===== config.mk =====
export PLATFORM = ihp-sg13g2
export DESIGN_NAME = spi_slave_debug_flat
export DESIGN_NICKNAME = d
export VERILOG_FILES = /design/src/rtl/spi_slave_debug_if.sv /design/src/rtl/spi_slave_debug.sv /design/src/flat_wrapper.sv
export SDC_FILE = /design/constraint.sdc
export NUM_CORES = 1
export LEC_CHECK = 0
export BUFFER_PORTS_ARGS = -buffer_cell sg13g2_buf_2
export CAP_MARGIN = 30
export CORE_MARGIN = 30
export CORE_UTILIZATION = 51
export DETAILED_ROUTE_END_ITERATION = 10
export PLACE_DENSITY_LB_ADDON = 0.1
export SETUP_SLACK_MARGIN = 0.05
export SLEW_MARGIN = 0
export SYNTH_ARGS = -nofsm -noshare
export SYNTH_HDL_FRONTEND = slang
export SYNTH_SLANG_ARGS = --single-unit

===== constraint.sdc =====
create_clock -name clk -period 2.1 [get_ports clk]
set_input_delay 0.105 -clock clk [delete_from_list [all_inputs] [get_ports clk]]
set_output_delay 0.105 -clock clk [all_outputs]
set_load 0.05 [all_outputs]

===== src/rtl/spi_slave_debug_if.sv =====
// ---------------------------------------------------------------------------
// spi_slave_debug_if
// Bundles the SPI pins and the decode-stage request/response word of the
// debug SPI slave.
//   i_sclk, i_cs_n, i_mosi : SPI pins driven by the host (asynchronous)
//   o_miso                 : SPI serial data back to the host
//   i_data                 : response word from the decode stage
//   o_data, o_valid        : last complete request word and its update strobe
//   o_in_frame             : slave is inside a frame (state != IDLE)
// modport slave  : view of the SPI slave itself
// modport master : view of the host side / environment
// ---------------------------------------------------------------------------
interface spi_slave_debug_if #(
  parameter int NB_BITS = 32
);
  logic               i_sclk;
  logic               i_cs_n;
  logic               i_mosi;
  logic               o_miso;
  logic [NB_BITS-1:0] i_data;
  logic [NB_BITS-1:0] o_data;
  logic               o_valid;
  logic               o_in_frame;

  modport slave (
    input  i_sclk, i_cs_n, i_mosi, i_data,
    output o_miso, o_data, o_valid, o_in_frame
  );

  modport master (
    output i_sclk, i_cs_n, i_mosi, i_data,
    input  o_miso, o_data, o_valid, o_in_frame
  );
endinterface


===== src/rtl/spi_slave_debug.sv =====
// ---------------------------------------------------------------------------
// spi_slave_debug
// SPI mode-0 slave for the debug unit, NB_BITS-bit frames, MSB first.
// SCLK/CS/MOSI are oversampled in the clk domain. The request shifted in
// during a frame is published on o_data at frame end; the response word
// i_data captured at CS fall is shifted out on MISO during that frame.
// Ports:
//   clk  : system clock (only clock of the block)
//   rst  : asynchronous reset, active high
//   bus  : spi_slave_debug_if.slave (SPI pins, request/response words,
//          o_valid strobe, o_in_frame status)
// ---------------------------------------------------------------------------
module spi_slave_debug #(
  parameter int NB_BITS = 32,
  parameter int NB_SYNC = 2
) (
  input  logic                clk,
  input  logic                rst,
  spi_slave_debug_if.slave    bus
);

  localparam int NB_CNT = $clog2(NB_BITS + 1);

  typedef enum logic [1:0] {
    ST_IDLE    = 2'd0,
    ST_SHIFT   = 2'd1,
    ST_WAIT_CS = 2'd2
  } state_t;

  // Synchroniser chains plus edge-detect history
  logic [NB_SYNC-1:0] r_sclk_sync;
  logic [NB_SYNC-1:0] r_cs_sync;
  logic [NB_SYNC-1:0] r_mosi_sync;
  logic               r_sclk_prev;
  logic               r_cs_prev;
  // r_live: at least one real sample has entered the chains since reset.
  // r_armed: CS has been seen high since reset, so a CS fall is genuine.
  logic               r_live;
  logic               r_armed;

  state_t             r_state;
  logic [NB_CNT-1:0]  r_cnt;
  logic [NB_BITS-1:0] r_rx_sr;
  logic [NB_BITS-1:0] r_tx_sr;
  logic [NB_BITS-1:0] r_data;
  logic               r_valid;
  logic               r_miso;
  logic               r_in_frame;

  logic               w_sclk_s;
  logic               w_cs_s;
  logic               w_mosi_s;
  logic               w_rise;
  logic               w_fall;
  logic               w_cs_fall;

  state_t             w_state_nxt;
  logic [NB_CNT-1:0]  w_cnt_nxt;
  logic [NB_BITS-1:0] w_rx_nxt;
  logic [NB_BITS-1:0] w_tx_nxt;
  logic [NB_BITS-1:0] w_data_nxt;
  logic               w_valid_nxt;
  logic               w_miso_nxt;
  logic               w_in_frame_nxt;

  assign w_sclk_s  = r_sclk_sync[NB_SYNC-1];
  assign w_cs_s    = r_cs_sync[NB_SYNC-1];
  assign w_mosi_s  = r_mosi_sync[NB_SYNC-1];
  assign w_rise    = w_sclk_s & ~r_sclk_prev;
  assign w_fall    = ~w_sclk_s & r_sclk_prev;
  assign w_cs_fall = ~w_cs_s & r_cs_prev;

  // Input synchronisers, edge history and the CS arming flag
  always_ff @(posedge clk or posedge rst) begin
    if (rst) begin
      r_sclk_sync <= '0;
      r_cs_sync   <= '1;
      r_mosi_sync <= '0;
      r_sclk_prev <= 1'b0;
      r_cs_prev   <= 1'b1;
      r_live      <= 1'b0;
      r_armed     <= 1'b0;
    end else begin
      r_sclk_sync <= {r_sclk_sync[NB_SYNC-2:0], bus.i_sclk};
      r_cs_sync   <= {r_cs_sync[NB_SYNC-2:0], bus.i_cs_n};
      r_mosi_sync <= {r_mosi_sync[NB_SYNC-2:0], bus.i_mosi};
      r_sclk_prev <= w_sclk_s;
      r_cs_prev   <= w_cs_s;
      r_live      <= 1'b1;
      // The reset value of the CS chain is not a real observation, so only
      // samples taken after the first post-reset clock may arm the slave.
      if (r_live && r_cs_sync[0]) begin
        r_armed <= 1'b1;
      end else begin
        r_armed <= r_armed;
      end
    end
  end

  // FSM state register
  always_ff @(posedge clk or posedge rst) begin
    if (rst) begin
      r_state <= ST_IDLE;
    end else begin
      r_state <= w_state_nxt;
    end
  end

  // Next state, shift registers, request word and output strobes
  always_comb begin
    w_state_nxt    = r_state;
    w_cnt_nxt      = r_cnt;
    w_rx_nxt       = r_rx_sr;
    w_tx_nxt       = r_tx_sr;
    w_data_nxt     = r_data;
    w_valid_nxt    = 1'b0;
    case (r_state)
      ST_IDLE: begin
        if (w_cs_fall && r_armed) begin
          w_state_nxt = ST_SHIFT;
          w_tx_nxt    = bus.i_data;
          w_cnt_nxt   = '0;
        end else begin
          w_state_nxt = ST_IDLE;
        end
      end
      ST_SHIFT: begin
        // The final rise wins over a simultaneous CS deassertion.
        if (w_rise && (r_cnt == NB_CNT'(NB_BITS - 1))) begin
          w_rx_nxt    = {r_rx_sr[NB_BITS-2:0], w_mosi_s};
          w_data_nxt  = {r_rx_sr[NB_BITS-2:0], w_mosi_s};
          w_cnt_nxt   = r_cnt + NB_CNT'(1);
          w_valid_nxt = 1'b1;
          w_state_nxt = ST_WAIT_CS;
        end else if (w_cs_s) begin
          w_state_nxt = ST_IDLE;
        end else if (w_rise) begin
          w_rx_nxt  = {r_rx_sr[NB_BITS-2:0], w_mosi_s};
          w_cnt_nxt = r_cnt + NB_CNT'(1);
        end else if (w_fall) begin
          w_tx_nxt = {r_tx_sr[NB_BITS-2:0], 1'b0};
        end else begin
          w_state_nxt = ST_SHIFT;
        end
      end
      ST_WAIT_CS: begin
        if (w_cs_s) begin
          w_state_nxt = ST_IDLE;
        end else begin
          w_state_nxt = ST_WAIT_CS;
        end
      end
      default: begin
        w_state_nxt = ST_IDLE;
      end
    endcase
    // MISO follows the shifter only while a frame is being shifted.
    if (r_state == ST_SHIFT) begin
      w_miso_nxt = r_tx_sr[NB_BITS-1];
    end else begin
      w_miso_nxt = 1'b0;
    end
    w_in_frame_nxt = (w_state_nxt != ST_IDLE);
  end

  // Datapath and registered outputs
  always_ff @(posedge clk or posedge rst) begin
    if (rst) begin
      r_cnt      <= '0;
      r_rx_sr    <= '0;
      r_tx_sr    <= '0;
      r_data     <= '0;
      r_valid    <= 1'b0;
      r_miso     <= 1'b0;
      r_in_frame <= 1'b0;
    end else begin
      r_cnt      <= w_cnt_nxt;
      r_rx_sr    <= w_rx_nxt;
      r_tx_sr    <= w_tx_nxt;
      r_data     <= w_data_nxt;
      r_valid    <= w_valid_nxt;
      r_miso     <= w_miso_nxt;
      r_in_frame <= w_in_frame_nxt;
    end
  end

  assign bus.o_data     = r_data;
  assign bus.o_valid    = r_valid;
  assign bus.o_miso     = r_miso;
  assign bus.o_in_frame = r_in_frame;

endmodule


===== src/flat_wrapper.sv =====
// flat-port wrapper written by rule: the top's interface ports become plain ports
module spi_slave_debug_flat 
#(
  parameter int NB_BITS = 32,
  parameter int NB_SYNC = 2
)
  (clk, rst, bus_i_sclk, bus_i_cs_n, bus_i_mosi, bus_i_data, bus_o_miso, bus_o_data, bus_o_valid, bus_o_in_frame);
  spi_slave_debug_if #(.NB_BITS(NB_BITS)) bus_i ();
  input  logic clk;
  input  logic rst;
  input wire logic [$bits(bus_i.i_sclk)-1:0] bus_i_sclk;
  input wire logic [$bits(bus_i.i_cs_n)-1:0] bus_i_cs_n;
  input wire logic [$bits(bus_i.i_mosi)-1:0] bus_i_mosi;
  input wire logic [$bits(bus_i.i_data)-1:0] bus_i_data;
  output wire logic [$bits(bus_i.o_miso)-1:0] bus_o_miso;
  output wire logic [$bits(bus_i.o_data)-1:0] bus_o_data;
  output wire logic [$bits(bus_i.o_valid)-1:0] bus_o_valid;
  output wire logic [$bits(bus_i.o_in_frame)-1:0] bus_o_in_frame;
  assign bus_i.i_sclk = bus_i_sclk;
  assign bus_i.i_cs_n = bus_i_cs_n;
  assign bus_i.i_mosi = bus_i_mosi;
  assign bus_i.i_data = bus_i_data;
  assign bus_o_miso = bus_i.o_miso;
  assign bus_o_data = bus_i.o_data;
  assign bus_o_valid = bus_i.o_valid;
  assign bus_o_in_frame = bus_i.o_in_frame;
  spi_slave_debug #(.NB_BITS(NB_BITS), .NB_SYNC(NB_SYNC)) u_core (.clk(clk), .rst(rst), .bus(bus_i));
endmodule

===== ihp-sg13g2_excerpts/config.mk =====
# Some lines of ihp-sg13g2/config.mk
# The design's config.mk overrides what is set with ?=.
export DONT_USE_CELLS += \
sg13g2_lgcp_1 \
sg13g2_sighold \
sg13g2_slgcp_1 \
sg13g2_dfrbp_2
export CORE_MARGIN ?= 17.5
export PLACE_DENSITY ?= 0.65
export MIN_ROUTING_LAYER    ?= Metal2
export MAX_ROUTING_LAYER    ?= Metal5

===== ihp-sg13g2_excerpts/tech.lef =====
# Some lines of ihp-sg13g2/lef/sg13g2_tech.lef
LAYER Metal1
  TYPE ROUTING ;
  DIRECTION HORIZONTAL ;
  PITCH 0.42 ;
  WIDTH 0.16 ;
END Metal1
LAYER Metal2
  TYPE ROUTING ;
  DIRECTION VERTICAL ;
  PITCH 0.48 ;
  WIDTH 0.20 ;
END Metal2
LAYER Metal3
  TYPE ROUTING ;
  DIRECTION HORIZONTAL ;
  PITCH 0.42 ;
  WIDTH 0.20 ;
END Metal3
LAYER Metal4
  TYPE ROUTING ;
  DIRECTION VERTICAL ;
  PITCH 0.48 ;
  WIDTH 0.20 ;
END Metal4
LAYER Metal5
  TYPE ROUTING ;
  DIRECTION HORIZONTAL ;
  PITCH 0.42 ;
  WIDTH 0.20 ;
END Metal5
# Some lines of ihp-sg13g2/lef/sg13g2_stdcell.lef
SITE CoreSite
  CLASS CORE ;
  SIZE 0.48 BY 3.78 ;
END CoreSite

===== ihp-sg13g2_excerpts/setRC.tcl =====
# Some lines of ihp-sg13g2/setRC.tcl
# kohm/um and pF/um, for estimates until the routed wires are extracted.
set_layer_rc -layer Metal2 -resistance 2.53519E-03 -capacitance 1.69121E-04
set_layer_rc -layer Metal3 -resistance 1.54329E-03 -capacitance 1.82832E-04
set_layer_rc -layer Metal4 -resistance 6.31424E-04 -capacitance 1.66454E-04
set_layer_rc -layer Metal5 -resistance 6.84051E-04 -capacitance 8.57431E-05
set_wire_rc -signal -resistance 2.07259E-03 -capacitance 1.73072E-04
set_wire_rc -clock -resistance 2.48603E-03 -capacitance 1.44812E-04

===== ihp-sg13g2_excerpts/cells.lib =====
/* Parts of the Liberty data used for synthesis and timing (excerpt, values as in the source).
   Cells: for some kinds of gate, the type with the most total area after synthesis of the first
   run. Some cells of the worst setup path after synthesis of the first run are included. Delay
   tables are given for some arcs of that path, cut to the rows and columns near its slews and
   loads. Further tables are examples, with their first few index points only. Other cells,
   attributes and tables are omitted. */
/* ihp-sg13g2/lib/sg13g2_stdcell_typ_1p20V_25C.lib */
library (sg13g2_stdcell_typ_1p20V_25C) {
  delay_model : table_lookup;
  capacitive_load_unit (1,pf);
  leakage_power_unit : "1pW";
  time_unit : "1ns";
  voltage_unit : "1V";
  nom_temperature : 25;
  nom_voltage : 1.2;
  operating_conditions (sg13g2_stdcell_typ_1p20V_25C) {
    process : 1;
    temperature : 25;
    voltage : 1.2;
  }
  lu_table_template (TIMING_DELAY_7x7ds1) {
    variable_1 : input_net_transition;
    variable_2 : total_output_net_capacitance;
  }
  power_lut_template (passive_POWER_7x1ds1) {
    variable_1 : input_transition_time;
  }
  cell (sg13g2_and2_1) {
    area : 9.072;
    pin (X) {
      direction : "output";
      function : "(A*B)";
      timing () {
        related_pin : "B";
        timing_sense : positive_unate;
        timing_type : combinational;
        cell_rise (TIMING_DELAY_7x7ds1) {
          index_1 ("0.0966, 0.174");
          index_2 ("0.001, 0.0234");
          values ( \
            "0.101782, 0.171414", \
            "0.12286, 0.19369" \
          );
        }
      }
    }
    pin (A) {
      direction : "input";
      capacitance : 0.00254256;
      rise_capacitance : 0.00254437;
      fall_capacitance : 0.00254074;
    }
    pin (B) {
      direction : "input";
      capacitance : 0.00253612;
      rise_capacitance : 0.0025895;
      fall_capacitance : 0.00248274;
    }
  }
  cell (sg13g2_buf_8) {
    area : 23.5872;
    cell_leakage_power : 692.69;
    pin (X) {
      direction : "output";
      function : "A";
    }
    pin (A) {
      direction : "input";
      capacitance : 0.00856578;
      rise_capacitance : 0.00870885;
      fall_capacitance : 0.00842272;
    }
  }
  cell (sg13g2_dfrbpq_1) {
    area : 48.9888;
    cell_leakage_power : 510.516;
    pin (Q) {
      direction : "output";
      function : "IQ";
      timing () {
        related_pin : "CLK";
        timing_sense : non_unate;
        timing_type : rising_edge;
        cell_rise (TIMING_DELAY_7x7ds1) {
          index_1 ("0.0186, 0.0966");
          index_2 ("0.001, 0.0234");
          values ( \
            "0.156312, 0.221556", \
            "0.193883, 0.259702" \
          );
        }
      }
    }
    pin (CLK) {
      direction : "input";
      capacitance : 0.00276968;
      rise_capacitance : 0.00296935;
      fall_capacitance : 0.00253673;
      internal_power () {
        rise_power (passive_POWER_7x1ds1) {
          index_1 ("0.0186, 0.0966");
          values ( \
            "0.0110468, 0.0106605" \
          );
        }
      }
    }
    pin (D) {
      direction : "input";
      capacitance : 0.00141962;
      rise_capacitance : 0.00140953;
      fall_capacitance : 0.00142972;
    }
    pin (RESET_B) {
      direction : "input";
      capacitance : 0.00508666;
      rise_capacitance : 0.00509659;
      fall_capacitance : 0.00507838;
    }
    ff (IQ,IQN) {
      clear : "RESET_B'";
      clocked_on : "CLK";
      next_state : "D";
    }
  }
  cell (sg13g2_mux2_1) {
    area : 18.144;
    cell_leakage_power : 246.339;
    pin (X) {
      direction : "output";
      function : "(!S*A0)+(S*A1)";
    }
    pin (A0) {
      direction : "input";
      capacitance : 0.00278055;
      rise_capacitance : 0.00282301;
      fall_capacitance : 0.00273808;
    }
    pin (A1) {
      direction : "input";
      capacitance : 0.00288461;
      rise_capacitance : 0.0029269;
      fall_capacitance : 0.00284232;
    }
    pin (S) {
      direction : "input";
      capacitance : 0.00505031;
      rise_capacitance : 0.00509659;
      fall_capacitance : 0.00500403;
    }
  }
  cell (sg13g2_nand4_1) {
    area : 10.8864;
    pin (Y) {
      direction : "output";
      function : "!(A*B*C*D)";
      timing () {
        related_pin : "A";
        timing_sense : negative_unate;
        timing_type : combinational;
        cell_fall (TIMING_DELAY_7x7ds1) {
          index_1 ("0.0966, 0.174, 0.3294");
          index_2 ("0.001, 0.0234");
          values ( \
            "0.0832838, 0.269501", \
            "0.101703, 0.302745", \
            "0.128065, 0.362824" \
          );
        }
      }
    }
    pin (A) {
      direction : "input";
      capacitance : 0.00287103;
      rise_capacitance : 0.00290247;
      fall_capacitance : 0.00283958;
    }
    pin (B) {
      direction : "input";
      capacitance : 0.00301034;
      rise_capacitance : 0.00310698;
      fall_capacitance : 0.00291369;
    }
    pin (C) {
      direction : "input";
      capacitance : 0.00302907;
      rise_capacitance : 0.00313842;
      fall_capacitance : 0.00291972;
    }
    pin (D) {
      direction : "input";
      capacitance : 0.00299934;
      rise_capacitance : 0.00312127;
      fall_capacitance : 0.00287742;
    }
  }
  cell (sg13g2_o21ai_1) {
    area : 9.072;
    pin (Y) {
      direction : "output";
      function : "!((A1+A2)*B1)";
      timing () {
        related_pin : "A1";
        timing_sense : negative_unate;
        timing_type : combinational;
        cell_rise (TIMING_DELAY_7x7ds1) {
          index_1 ("0.0966, 0.174, 0.3294");
          index_2 ("0.001, 0.0234");
          values ( \
            "0.0953483, 0.256032", \
            "0.113884, 0.283765", \
            "0.14018, 0.334521" \
          );
        }
      }
    }
    pin (A1) {
      direction : "input";
      capacitance : 0.00337155;
      rise_capacitance : 0.00346418;
      fall_capacitance : 0.00327892;
    }
    pin (A2) {
      direction : "input";
      capacitance : 0.0033406;
      rise_capacitance : 0.00352754;
      fall_capacitance : 0.00315366;
    }
    pin (B1) {
      direction : "input";
      capacitance : 0.00320963;
      rise_capacitance : 0.00329962;
      fall_capacitance : 0.00311964;
    }
  }
}

Use of the excerpt's cells after synthesis of the first run
cells by type
  cell              number  total area (µm²)
  dfrbpq_1          116     5682.7
  mux2_1            104     1887.0
  buf_8             10      235.9
  o21ai_1           11      99.8
  and2_1            2       18.1
  nand4_1           1       10.9
  other types (20)  68      852.8
  total             312     8787.1

Worst setup path after synthesis of the first run, arc by arc
Ideal clock, no wire load.

launch
  kind = register to register
  clock arrival at the launching flip-flop = 0.0000 ns

arc by arc
  cell      arc       transitions   input slew (ns)  load (pF)  arc delay (ns)
  dfrbpq_1  CLK -> Q  rise -> rise  0.0000           0.0228     0.2106
  nand4_1   A -> Y    rise -> fall  0.1007           0.0122     0.1775
  o21ai_1   A1 -> Y   fall -> rise  0.1739           0.0088     0.1727
  and2_1    B -> X    rise -> rise  0.1337           0.0087     0.1361
  buf_8     A -> X    rise -> rise  0.0507           0.0456     0.0890
  buf_8     A -> X    rise -> rise  0.0372           0.0509     0.0845
  mux2_2    S -> X    rise -> fall  0.0392           0.0014     0.1695

end of the path
  arrival = 1.0398 ns
  required time = 1.9770 ns
  path slack = 0.9372 ns

==> impl_metrics.csv, run 1 <==
group,metric,value,unit
grt,grt_antenna_before_repair,0,
placement,numPortBuffers,71,
grt,first_pass_grt_wire_length,22490,um
sta,timing.fmax,611.8,MHz
sta,grt_setup_unrepaired,"false",
sta,tightest_slew,430.4,ps
grt,grt_pass1_vias,3359,
worst_setup_path,timing.critical_path.cells,"nand2b_2 -> buf_1 -> nor4_1 -> buf_2 -> buf_1 -> mux2_1",
worst_setup_path,endpoint_kind,"flip-flop",
die,full_die_area,36580,um2
synthesis,syn-instance-count,312,
grt,grt_overflow,0,
final_layout,area_delta_synth_final,24.47,%
synthesis,yosysWarnings,1,
detailed_routing,detail_route.wirelength,14060,um
clocking,cts_root_buf,"buf_4",
final_layout,finalNetCount,528,
worst_setup_path,crit_top_cell,"buf_1",
synthesis,synth.lib_cells_used.distinct,26,
final_layout,multi_input_area,2776,um2
grt,grt_max_degree,17,
detailed_routing,drtAntennaViolNets,0,
worst_setup_path,critical_path_class,"reg2reg",
worst_setup_path,critical-path-max-stage-delay,310,ps
worst_setup_path,cp_num_buf_inv,3,
clocking,worst_case_clock_buffer_depth,3,
pwr,power_density,520.6,nW/um2
final_layout,layoutNonFillerInstCount,501,
detailed_routing,drt-wirelength-per-cell,28.06,um
final_layout,layout_utilization,0.6518,
clocking,cts_max_level,5,
synthesis,library_cell_occupying_the_most_area_in_the_post_synthesis_netlist,"dfrbpq_1",
synthesis,synth_nets,349,
synthesis,avgSynthCellArea,28.16,um2
sta,final-hold-violation-count,0,
worst_setup_path,worst-endpoint-required,2390,ps
final_layout,fillers,748,
sta,maxSlewHeadroom,0.8283,
run_status,outcome,"finished, violations left",
worst_setup_path,worst-path-max-fanout,8,
worst_setup_path,cpMaxStageDelayCell,"nor4_1",
clocking,ctsResizeCount,0,
clocking,post-cts-setup-buffer-count,0,
sta,slew_viol_final,0,
die,rows,34,
hold_path,hold_class,"in2reg",
die,dieWidth,191.3,um
synthesis,flop_and_latch_count_out_of_synthesis,116,
synthesis,ys_top_cells_by_area,"dfrbpq_1 (65%), mux2_1 (21%), mux2_2 (5.0%)",
final_layout,drive_above_1_share,0.3094,
clocking,cts_buffers,49,
clocking,path_clk_slew,30,ps
sta,period_minus_slack,1635,ps
sta,fanout_violations,1,
synthesis,synth_most_common_cell,"dfrbpq_1",
run_status,failed_checks,"fanout limit",
worst_setup_path,worst_ep_arrival_time,1930,ps
placement,dp.cells,404,
final_layout,final-seq-area,5683,um2
detailed_routing,drc,0,
placement,finalWeightedCongestion,0.5199,
die,io_pins,72,
detailed_routing,dr_total_vias,2896,
sta,setup_viol,0,
job,max_cap_viol_count,0,
clocking,clock-sinks,116,
die,num_tap_cells,0,
clocking,clock_insertion_delay_at_the_later_pin_of_the_skew_report,410,ps
placement,dp_hpwl,9870,um
detailed_routing,number_of_vias_per_cell_after_detailed_routing,5.780,
pwr,leakagePower,456.4,nW
synthesis,synth_largest_type_area_fraction,0.6467,
synthesis,synth-seq-area-share,0.6467,
synthesis,synth_common_cells,"dfrbpq_1 (116), mux2_1 (104), mux2_2 (22)",
worst_setup_path,cpLargestDelayFamily,"buffers and inverters",
detailed_routing,dr.pass1.iters,4,
grt,groute.usage.overall,0.05374,
final_layout,antenna_cells,0,
die,placeableCoreArea,16780,um2
clocking,tritoncts,"built",
sta,final.setup.tns,0,ps
detailed_routing,detail_route.iter0.violations,84,
sta,skew,5.149,ps
sta,period_utilization,0.7783,
synthesis,synthesis.area,8787,um2
die,initial_utilization,0.5237,
pwr,worst_ir_drop_vdd,3.095,mV
worst_setup_path,start_kind,"flip-flop",
synthesis,synth_flop_cell,"dfrbpq_1",
sta,timing.hold.ws,152.7,ps
die,dieHeight,191.3,um
==> through the flow <==
step           worst slack, ps  power [mW]  instance area (um2)
4_1_cts                  438.3       5.729                10940
6_report                 465.5       5.694                10940
3_3_place_gp             538.2       3.886                 9428
5_1_grt                  331.7       5.898                10940
3_5_place_dp             450.3       3.897                 9428
2_1_floorplan            770.3       3.799                 8789
==> path summary, 6_finish.rpt <==
| path | startpoint | endpoint | slack (ps) | cells past startpoint |
|---|---|---|---|---|
| worst min-delay path | bus_i_mosi | u_core.r_mosi_sync[0] | 150 | 2 |
| worst max-delay path | u_core.r_state[1] | u_core.bus.o_data[24] | 470 | 6 |
| max in group asynchronous | rst | u_core.r_live | 1130 | 6 |
| worst min register to register | u_core.r_sclk_sync[0] | u_core.r_sclk_sync[1] | 190 | 0 |
| worst max register to register | u_core.r_state[1] | u_core.bus.o_data[24] | 470 | 6 |
| min in group asynchronous | rst | u_core.bus.o_data[18] | 320 | 3 |
==> per-layer routing <==
metal	vias to the layer above	routed length, um	global-route usage
Metal5	-	0	0
Metal4	0	57	0
Metal3	15	6438	0.08933
Metal2	1307	7562	0.1295
Metal1	1574	-	-
==> layout by cell type (no fill, tap or decap) <==
cell / n
dfrbpq_1: 116
and2_1: 2
nand2b_2: 1
nor2_1: 4
buf_8: 16
nand3_1: 3
buf_4: 33
mux2_1: 104
a21oi_1: 3
nand2_1: 6
tiehi: 1
nand4_1: 1
nor4_1: 3
dlygate4sd3_1: 36
a21oi_2: 1
a21o_1: 2
or4_1: 2
nor3_1: 1
nand3b_1: 1
mux2_2: 22
nor2_2: 1
buf_2: 80
nor2b_1: 2
o21ai_1: 11
buf_1: 27
inv_2: 1
inv_1: 18
nand2b_1: 3
==> cell families (layout without fill, tap and decap cells) <==
logic type,after synthesis,in the layout,synth area share
mux,126,126,0.2647
flops,116,116,0.6467
simple gates,30,30,0.03221
buf+inv,22,211,0.03655
compound gates,17,17,0.01900
other cells,1,1,0.0008259
==> flip-flops by register name (all words and copies together), names as in the netlist <==
register	count
u_core.r_cs_sync	2
u_core.r_cnt	6
u_core.r_tx_sr	32
u_core.bus.o_in_frame	1
u_core.r_state	2
u_core.bus.o_data	32
u_core.r_cs_prev	1
u_core.r_rx_sr	31
u_core.bus.o_valid	1
u_core.r_mosi_sync	2
u_core.r_sclk_prev	1
u_core.r_live	1
u_core.r_sclk_sync	2
u_core.r_armed	1
u_core.bus.o_miso	1
==> layout make-up <==
type / count / area share
tie cells: 1 / 0.0006636
multi-input cells: 173 / 0.2538
inverters: 7 / 0.003650
flip-flops and latches: 116 / 0.5196
repair buffers: 143 / 0.1380
clock buffers: 49 / 0.07830
clock inverters: 12 / 0.005972
==> report_power, final <==
part           switching [mW]  total, mW  internal [mW]
Sequential             0.0975       3.46           3.36
Clock                   0.642       1.79           1.14
Combinational           0.155      0.448          0.293
==> timing repair <==
action                     in CTS  in global routing
hold buffers                   36                  0
hold endpoints to repair       36                  0
setup endpoints to repair       0                  0
(Power assumes the default switching activity.)
==> inputs of run 2 (changes only) <==
==> constraint.sdc (replaced) <==
create_clock -name clk -period 1.5 [get_ports clk]
set_input_delay 0.075 -clock clk [delete_from_list [all_inputs] [get_ports clk]]
set_output_delay 0.075 -clock clk [all_outputs]
set_load 0.05 [all_outputs]
==> run 2 against run 1 <==
  * The flow still finishes with violations (fanout limit)
  * Combinational power is 43% higher
  * Worst setup slack worse by 300 ps
  * First-iteration DRC count is 8.3% higher
  * Critical path depth stayed put
  * Fmax is 22% higher
  * Utilization is 0.65 points higher
  * Sequential cell count stayed put
  * Hold slack worse by 29 ps
  * Cell count is 2.2% higher
  * Non-clock buffer count is 11 higher
  * Clock power is 40% higher
  * Critical endpoint is now u_core.r_rx_sr[19]
==> impl_metrics.csv, run 2 (synthesis gave the netlist of run 1 again) <==
group,metric,value,unit
clocking,clock_insertion_delay_at_the_later_pin_of_the_skew_report,420,ps
worst_setup_path,worst-endpoint-required,1790,ps
die,dieHeight,191.3,um
clocking,cts_root_buf,"buf_4",
pwr,post-layout-total-power,7.980,mW
sta,period_minus_slack,1335,ps
clocking,cts_buffers,49,
placement,finalWeightedCongestion,0.5171,
grt,first_pass_grt_wire_length,22560,um
detailed_routing,detail_route.iter0.violations,91,
pwr,power_frac_comb,0.080,
final_layout,final-seq-area,5683,um2
clocking,worst_case_clock_buffer_depth,3,
sta,skew,7.416,ps
worst_setup_path,start_kind,"flip-flop",
sta,timing.hold.ws,123.6,ps
sta,tightest_slew,247.3,ps
hold_path,hold_class,"in2reg",
detailed_routing,dr_total_vias,2920,
pwr,power_frac_clock,0.313,
pwr,intPower,6.723,mW
sta,final-hold-violation-count,0,
sta,final.setup.tns,0,ps
job,max_cap_viol_count,0,
run_status,outcome,"finished, violations left",
die,full_die_area,36580,um2
grt,grt_antenna_before_repair,0,
final_layout,fillers,753,
detailed_routing,number_of_vias_per_cell_after_detailed_routing,5.703,
pwr,leakagePower,449.7,nW
worst_setup_path,critical_path_class,"reg2reg",
pwr,p_seq_frac,0.607,
placement,numPortBuffers,71,
detailed_routing,drt-wirelength-per-cell,28.08,um
clocking,tritoncts,"built",
die,rows,34,
pwr,total_switching_power,1.257,mW
sta,timing.fmax,749.3,MHz
final_layout,multi_input_area,2787,um2
pwr,power_density,722.4,nW/um2
grt,grt_max_degree,17,
final_layout,antenna_cells,0,
worst_setup_path,worst_ep_arrival_time,1630,ps
grt,groute.usage.overall,0.05419,
run_status,failed_checks,"fanout limit",
die,placeableCoreArea,16780,um2
detailed_routing,drc,0,
sta,setup_viol,0,
die,initial_utilization,0.5237,
sta,fanout_violations,1,
final_layout,area_delta_synth_final,25.71,%
final_layout,mostFrequentLayoutCells,"dfrbpq_1 (116), mux2_1 (104), buf_2 (77)",
pwr,worst_ir_drop_vdd,6.999,mV
clocking,path_clk_slew,30,ps
sta,slew_viol_final,0,
sta,grt_setup_unrepaired,"false",
detailed_routing,drt-metal2-wl,7888,um
final_layout,drive_above_1_share,0.3027,
pwr,power.share.switching,0.1575,
clocking,cts_max_level,5,
die,dieWidth,191.3,um
detailed_routing,metal4WireLength,113,um
grt,grt_overflow,0,
clocking,clock-sinks,116,
detailed_routing,wl_metal3,6372,um
final_layout,finalNetCount,539,
worst_setup_path,worst-path-max-fanout,7,
detailed_routing,detail_route.wirelength,14380,um
grt,grt_pass1_vias,3364,
sta,maxSlewHeadroom,0.9014,
die,num_tap_cells,0,
final_layout,layout_utilization,0.6583,
worst_setup_path,endpoint_kind,"flip-flop",
detailed_routing,dr.pass1.iters,4,
detailed_routing,drtAntennaViolNets,0,
final_layout,final_common_cell,"dfrbpq_1",
die,io_pins,72,
placement,dp_hpwl,10330,um
sta,period_utilization,0.8897,
-- run 2: cell count changes in the layout (fill, tap and decap cells not counted) --
cell / before / now
buf_1: 27 / 39
buf_2: 80 / 77
buf_4: 33 / 34
buf_8: 16 / 17
nor4_1: 3 / 2
nor4_2: 0 / 1
-- run 2: critical path: stages (launching register included) --
cell and delay [ps]:
dfrbpq_1 240, nand4_1 100, buf_2 120, o21ai_1 140, and2_1 180, buf_1 210
mux2_2 220
-- run 2: final cells by class --
class                           count  share of cell area
Sequential cell                   116              0.5145
Multi-Input combinational cell    173              0.2523
Timing Repair Buffer              154              0.1455
Clock buffer                       49             0.07753
Clock inverter                     12            0.005913
Inverter                            7            0.003614
Tie cell                            1           0.0006570
-- run 2: final timing paths --
kind	from	end	slack [ps]	cells past startpoint
min	bus_i_mosi	u_core.r_mosi_sync[0]	120	2
min in group asynchronous	rst	u_core.bus.o_data[14]	310	3
max reg2reg	u_core.r_cnt[1]	u_core.r_rx_sr[19]	170	6
max	u_core.r_cnt[1]	u_core.r_rx_sr[19]	170	6
max in group asynchronous	rst	u_core.r_rx_sr[30]	650	5
min reg2reg	u_core.r_sclk_sync[0]	u_core.r_sclk_sync[1]	190	0
-- run 2: per-layer routing --
| layer | share of wire | track usage | vias up |
|---|---|---|---|
| Metal2 | 0.55 | 0.1323 | 1301 |
| Metal5 | 0 | 0 | - |
| Metal1 | - | - | 1600 |
| Metal4 | 0.0079 | 0 | 0 |
| Metal3 | 0.44 | 0.08876 | 19 |
-- run 2: timing repair --
action | CTS | global route
hold buffers | 36 | 0
setup endpoints to repair | 5 | 43
gates resized for setup | 1 | 0
gates cloned | 0 | 0
pin swaps | 0 | 1
endpoints found under the hold margin | 37 | 0
setup buffers | 0 | 2
-- run 2: power groups by stage --
| stage | logic [mW] | registers [mW] | clock network, mW |
|---|---|---|---|
| after floorplan | 0.460 | 4.86 | 0 |
| after global placement | 0.566 | 4.88 | 0 |
| after detailed placement | 0.579 | 4.89 | 0 |
| after CTS | 0.646 | 4.85 | 2.54 |
| after global routing | 0.699 | 4.87 | 2.71 |
| final | 0.641 | 4.84 | 2.50 |
-- run 2: through the flow --
stage                     worst slack, ps  cells  area, um2
after floorplan                     200.3    312       8789
after global placement              167.6    413       9509
after detailed placement            37.96    413       9509
after CTS                           71.31    510      11030
after global routing                96.02    512      11050
final                               165.5    512      11050
==> inputs of run 3 (changes only) <==
--- a/config.mk
+++ b/config.mk
@@ -5,8 +5,9 @@
 export SDC_FILE = /design/constraint.sdc
 export NUM_CORES = 1
 export LEC_CHECK = 0
-export BUFFER_PORTS_ARGS = -buffer_cell sg13g2_buf_2
+export BUFFER_PORTS_ARGS = -buffer_cell sg13g2_buf_1
 export CAP_MARGIN = 30
+export CORE_ASPECT_RATIO = 1.75
 export CORE_MARGIN = 30
 export CORE_UTILIZATION = 51
 export DETAILED_ROUTE_END_ITERATION = 10
==> run 3 against run 2 <==
  * Sequential share of layout area decreased by 1.9 points
  * Hold slack got worse by 110 ps
  * The flow still finishes with violations (fanout limit)
  * Via count increased by 2.8%
  * Routed wire length increased by 2.8%
  * Fmax decreased by 1.1%
  * Die area increased by 1.7%
  * Register-to-register slack about the same
  * Combinational power decreased by 2%
  * Highest routed layer unchanged
==> impl_metrics.csv, run 3 (synthesis gave the netlist of run 1 again) <==
group,metric,value,unit
pwr,worst_ir_drop_vdd,7.999,mV
worst_setup_path,timing.critical_path.cells,"nand4_1 -> buf_2 -> nor4_1 -> buf_2 -> buf_2 -> mux2_1",
sta,period_utilization,0.8996,
final_layout,layoutNonFillerInstCount,508,
run_status,failed_checks,"fanout limit",
sta,final-hold-violation-count,0,
die,dieWidth,159.2,um
worst_setup_path,critical_path_class,"reg2reg",
worst_setup_path,cpMaxStageDelayCell,"dfrbpq_1",
worst_setup_path,crit_top_cell,"buf_2",
final_layout,antenna_cells,0,
detailed_routing,drc,0,
clocking,tritoncts,"built",
pwr,power_density,861.8,nW/um2
sta,timing.fmax,741.1,MHz
sta,period_minus_slack,1349,ps
die,initial_utilization,0.5224,
sta,maxSlewHeadroom,0.9019,
worst_setup_path,cpLargestDelayFamily,"buffers and inverters",
detailed_routing,metal4WireLength,149,um
die,full_die_area,37200,um2
die,rows,45,
die,placeableCoreArea,16820,um2
detailed_routing,detail_route.iter0.violations,133,
pwr,leakagePower,441.1,nW
sta,final.setup.tns,0,ps
worst_setup_path,cp_num_buf_inv,3,
job,max_cap_viol_count,0,
die,dieHeight,233.6,um
final_layout,drive_above_1_share,0.1693,
clocking,cts_buffers,49,
final_layout,area_delta_synth_final,30.48,%
sta,skew,4.430,ps
detailed_routing,dr_total_vias,3001,
clocking,cts_root_buf,"buf_8",
grt,groute.usage.overall,0.05546,
grt,grt_antenna_before_repair,0,
sta,setup_viol,0,
detailed_routing,detail_route.wirelength,14780,um
grt,first_pass_grt_wire_length,22940,um
sta,slew_viol_final,0,
grt,grt_overflow,0,
worst_setup_path,critical-path-max-stage-delay,230,ps
detailed_routing,wl_metal3,6436,um
detailed_routing,drt-wirelength-per-cell,29.10,um
placement,numPortBuffers,71,
worst_setup_path,worst-endpoint-required,1740,ps
worst_setup_path,start_kind,"flip-flop",
placement,finalWeightedCongestion,0.5087,
worst_setup_path,worst-path-max-fanout,8,
placement,dp_hpwl,10420,um
detailed_routing,drt-metal2-wl,8196,um
sta,timing.hold.ws,13.19,ps
clocking,clock_insertion_delay_at_the_later_pin_of_the_skew_report,360,ps
final_layout,finalNetCount,535,
run_status,outcome,"finished, violations left",
detailed_routing,drtAntennaViolNets,0,
sta,fanout_violations,1,
worst_setup_path,endpoint_kind,"flip-flop",
final_layout,mostFrequentLayoutCells,"dfrbpq_1 (116), buf_1 (109), mux2_1 (104)",
grt,grt_pass1_vias,3358,
clocking,cts_max_level,5,
worst_setup_path,worst_ep_arrival_time,1590,ps
detailed_routing,number_of_vias_per_cell_after_detailed_routing,5.907,
detailed_routing,dr.pass1.iters,4,
hold_path,hold_class,"in2reg",
sta,tightest_slew,246.0,ps
clocking,worst_case_clock_buffer_depth,3,
placement,dp.cells,415,
sta,grt_setup_unrepaired,"false",
die,num_tap_cells,0,
grt,grt_max_degree,17,
clocking,path_clk_slew,20,ps
final_layout,final_common_cell,"dfrbpq_1",
die,io_pins,72,
clocking,clock-sinks,116,
-- run 3: cell types whose count changed in the layout (fill, tap and decap cells not counted) --
| cell | before | now |
|---|---|---|
| buf_1 | 39 | 109 |
| buf_2 | 77 | 10 |
| buf_4 | 34 | 0 |
| buf_16 | 0 | 16 |
| buf_8 | 17 | 33 |
| dlygate4sd3_1 | 36 | 31 |
| and2_1 | 2 | 1 |
| and2_2 | 0 | 1 |
| nor4_1 | 2 | 3 |
| nor4_2 | 1 | 0 |
-- run 3: metrics by stage --
stage	power (mW)	setup slack, ps	area, um2	util
after floorplan	5.319	200.3	8789	-
after global routing	10.19	71.54	11470	0.6817
after detailed placement	5.455	82.69	9379	0.5576
after global placement	5.443	126.8	9379	0.5576
after CTS	9.934	68.11	11420	0.6791
final	9.881	150.6	11470	0.6817
-- run 3: worst register-to-register path, stage by stage, from the launching register on --
cell and delay [ps]:
dfrbpq_1 230, nand4_1 110, buf_2 120, nor4_1 210, buf_2 210, buf_2 180
mux2_1 190
-- run 3: per-layer routing --
layer,up-vias,part of all wire,global-route usage
Metal5,-,0,0
Metal4,0,0.010,0.0003628
Metal3,24,0.44,0.08625
Metal2,1383,0.55,0.1418
Metal1,1594,-,-
-- run 3: path summary, 6_finish.rpt --
path | startpoint | endpoint | slack [ps] | depth (start not counted)
max | u_core.r_cnt[1] | u_core.bus.o_data[11] | 150 | 6
min reg2reg | u_core.r_sclk_sync[0] | u_core.r_sclk_sync[1] | 190 | 0
min in group asynchronous | rst | u_core.r_cs_prev | 130 | 3
min | bus_i_data[27] | u_core.r_tx_sr[27] | 10 | 3
max in group asynchronous | rst | u_core.r_rx_sr[7] | 980 | 4
max reg2reg | u_core.r_cnt[1] | u_core.bus.o_data[11] | 150 | 6
-- run 3: what timing repair did --
item | in CTS | in global routing
resized for setup | 0 | 1
endpoints found under the setup margin | 0 | 56
setup buffers | 0 | 1
hold buffers | 29 | 2
endpoints found under the hold margin | 29 | 2
-- run 3: final cells by class --
| class | instances | area [um2] |
|---|---|---|
| tie cells | 1 | 7.258 |
| inverters | 7 | 39.92 |
| clock inverters | 12 | 65.32 |
| repair buffers | 150 | 1388 |
| multi-input cells | 173 | 2778 |
| clock buffers | 49 | 1504 |
| flip-flops and latches | 116 | 5683 |
| fillers | 717 | 5354 |
-- run 3: report_power, final --
group / switching (mW) / internal, mW
clock network: 1.23 / 3.18
logic: 0.228 / 0.396
registers: 0.135 / 4.72
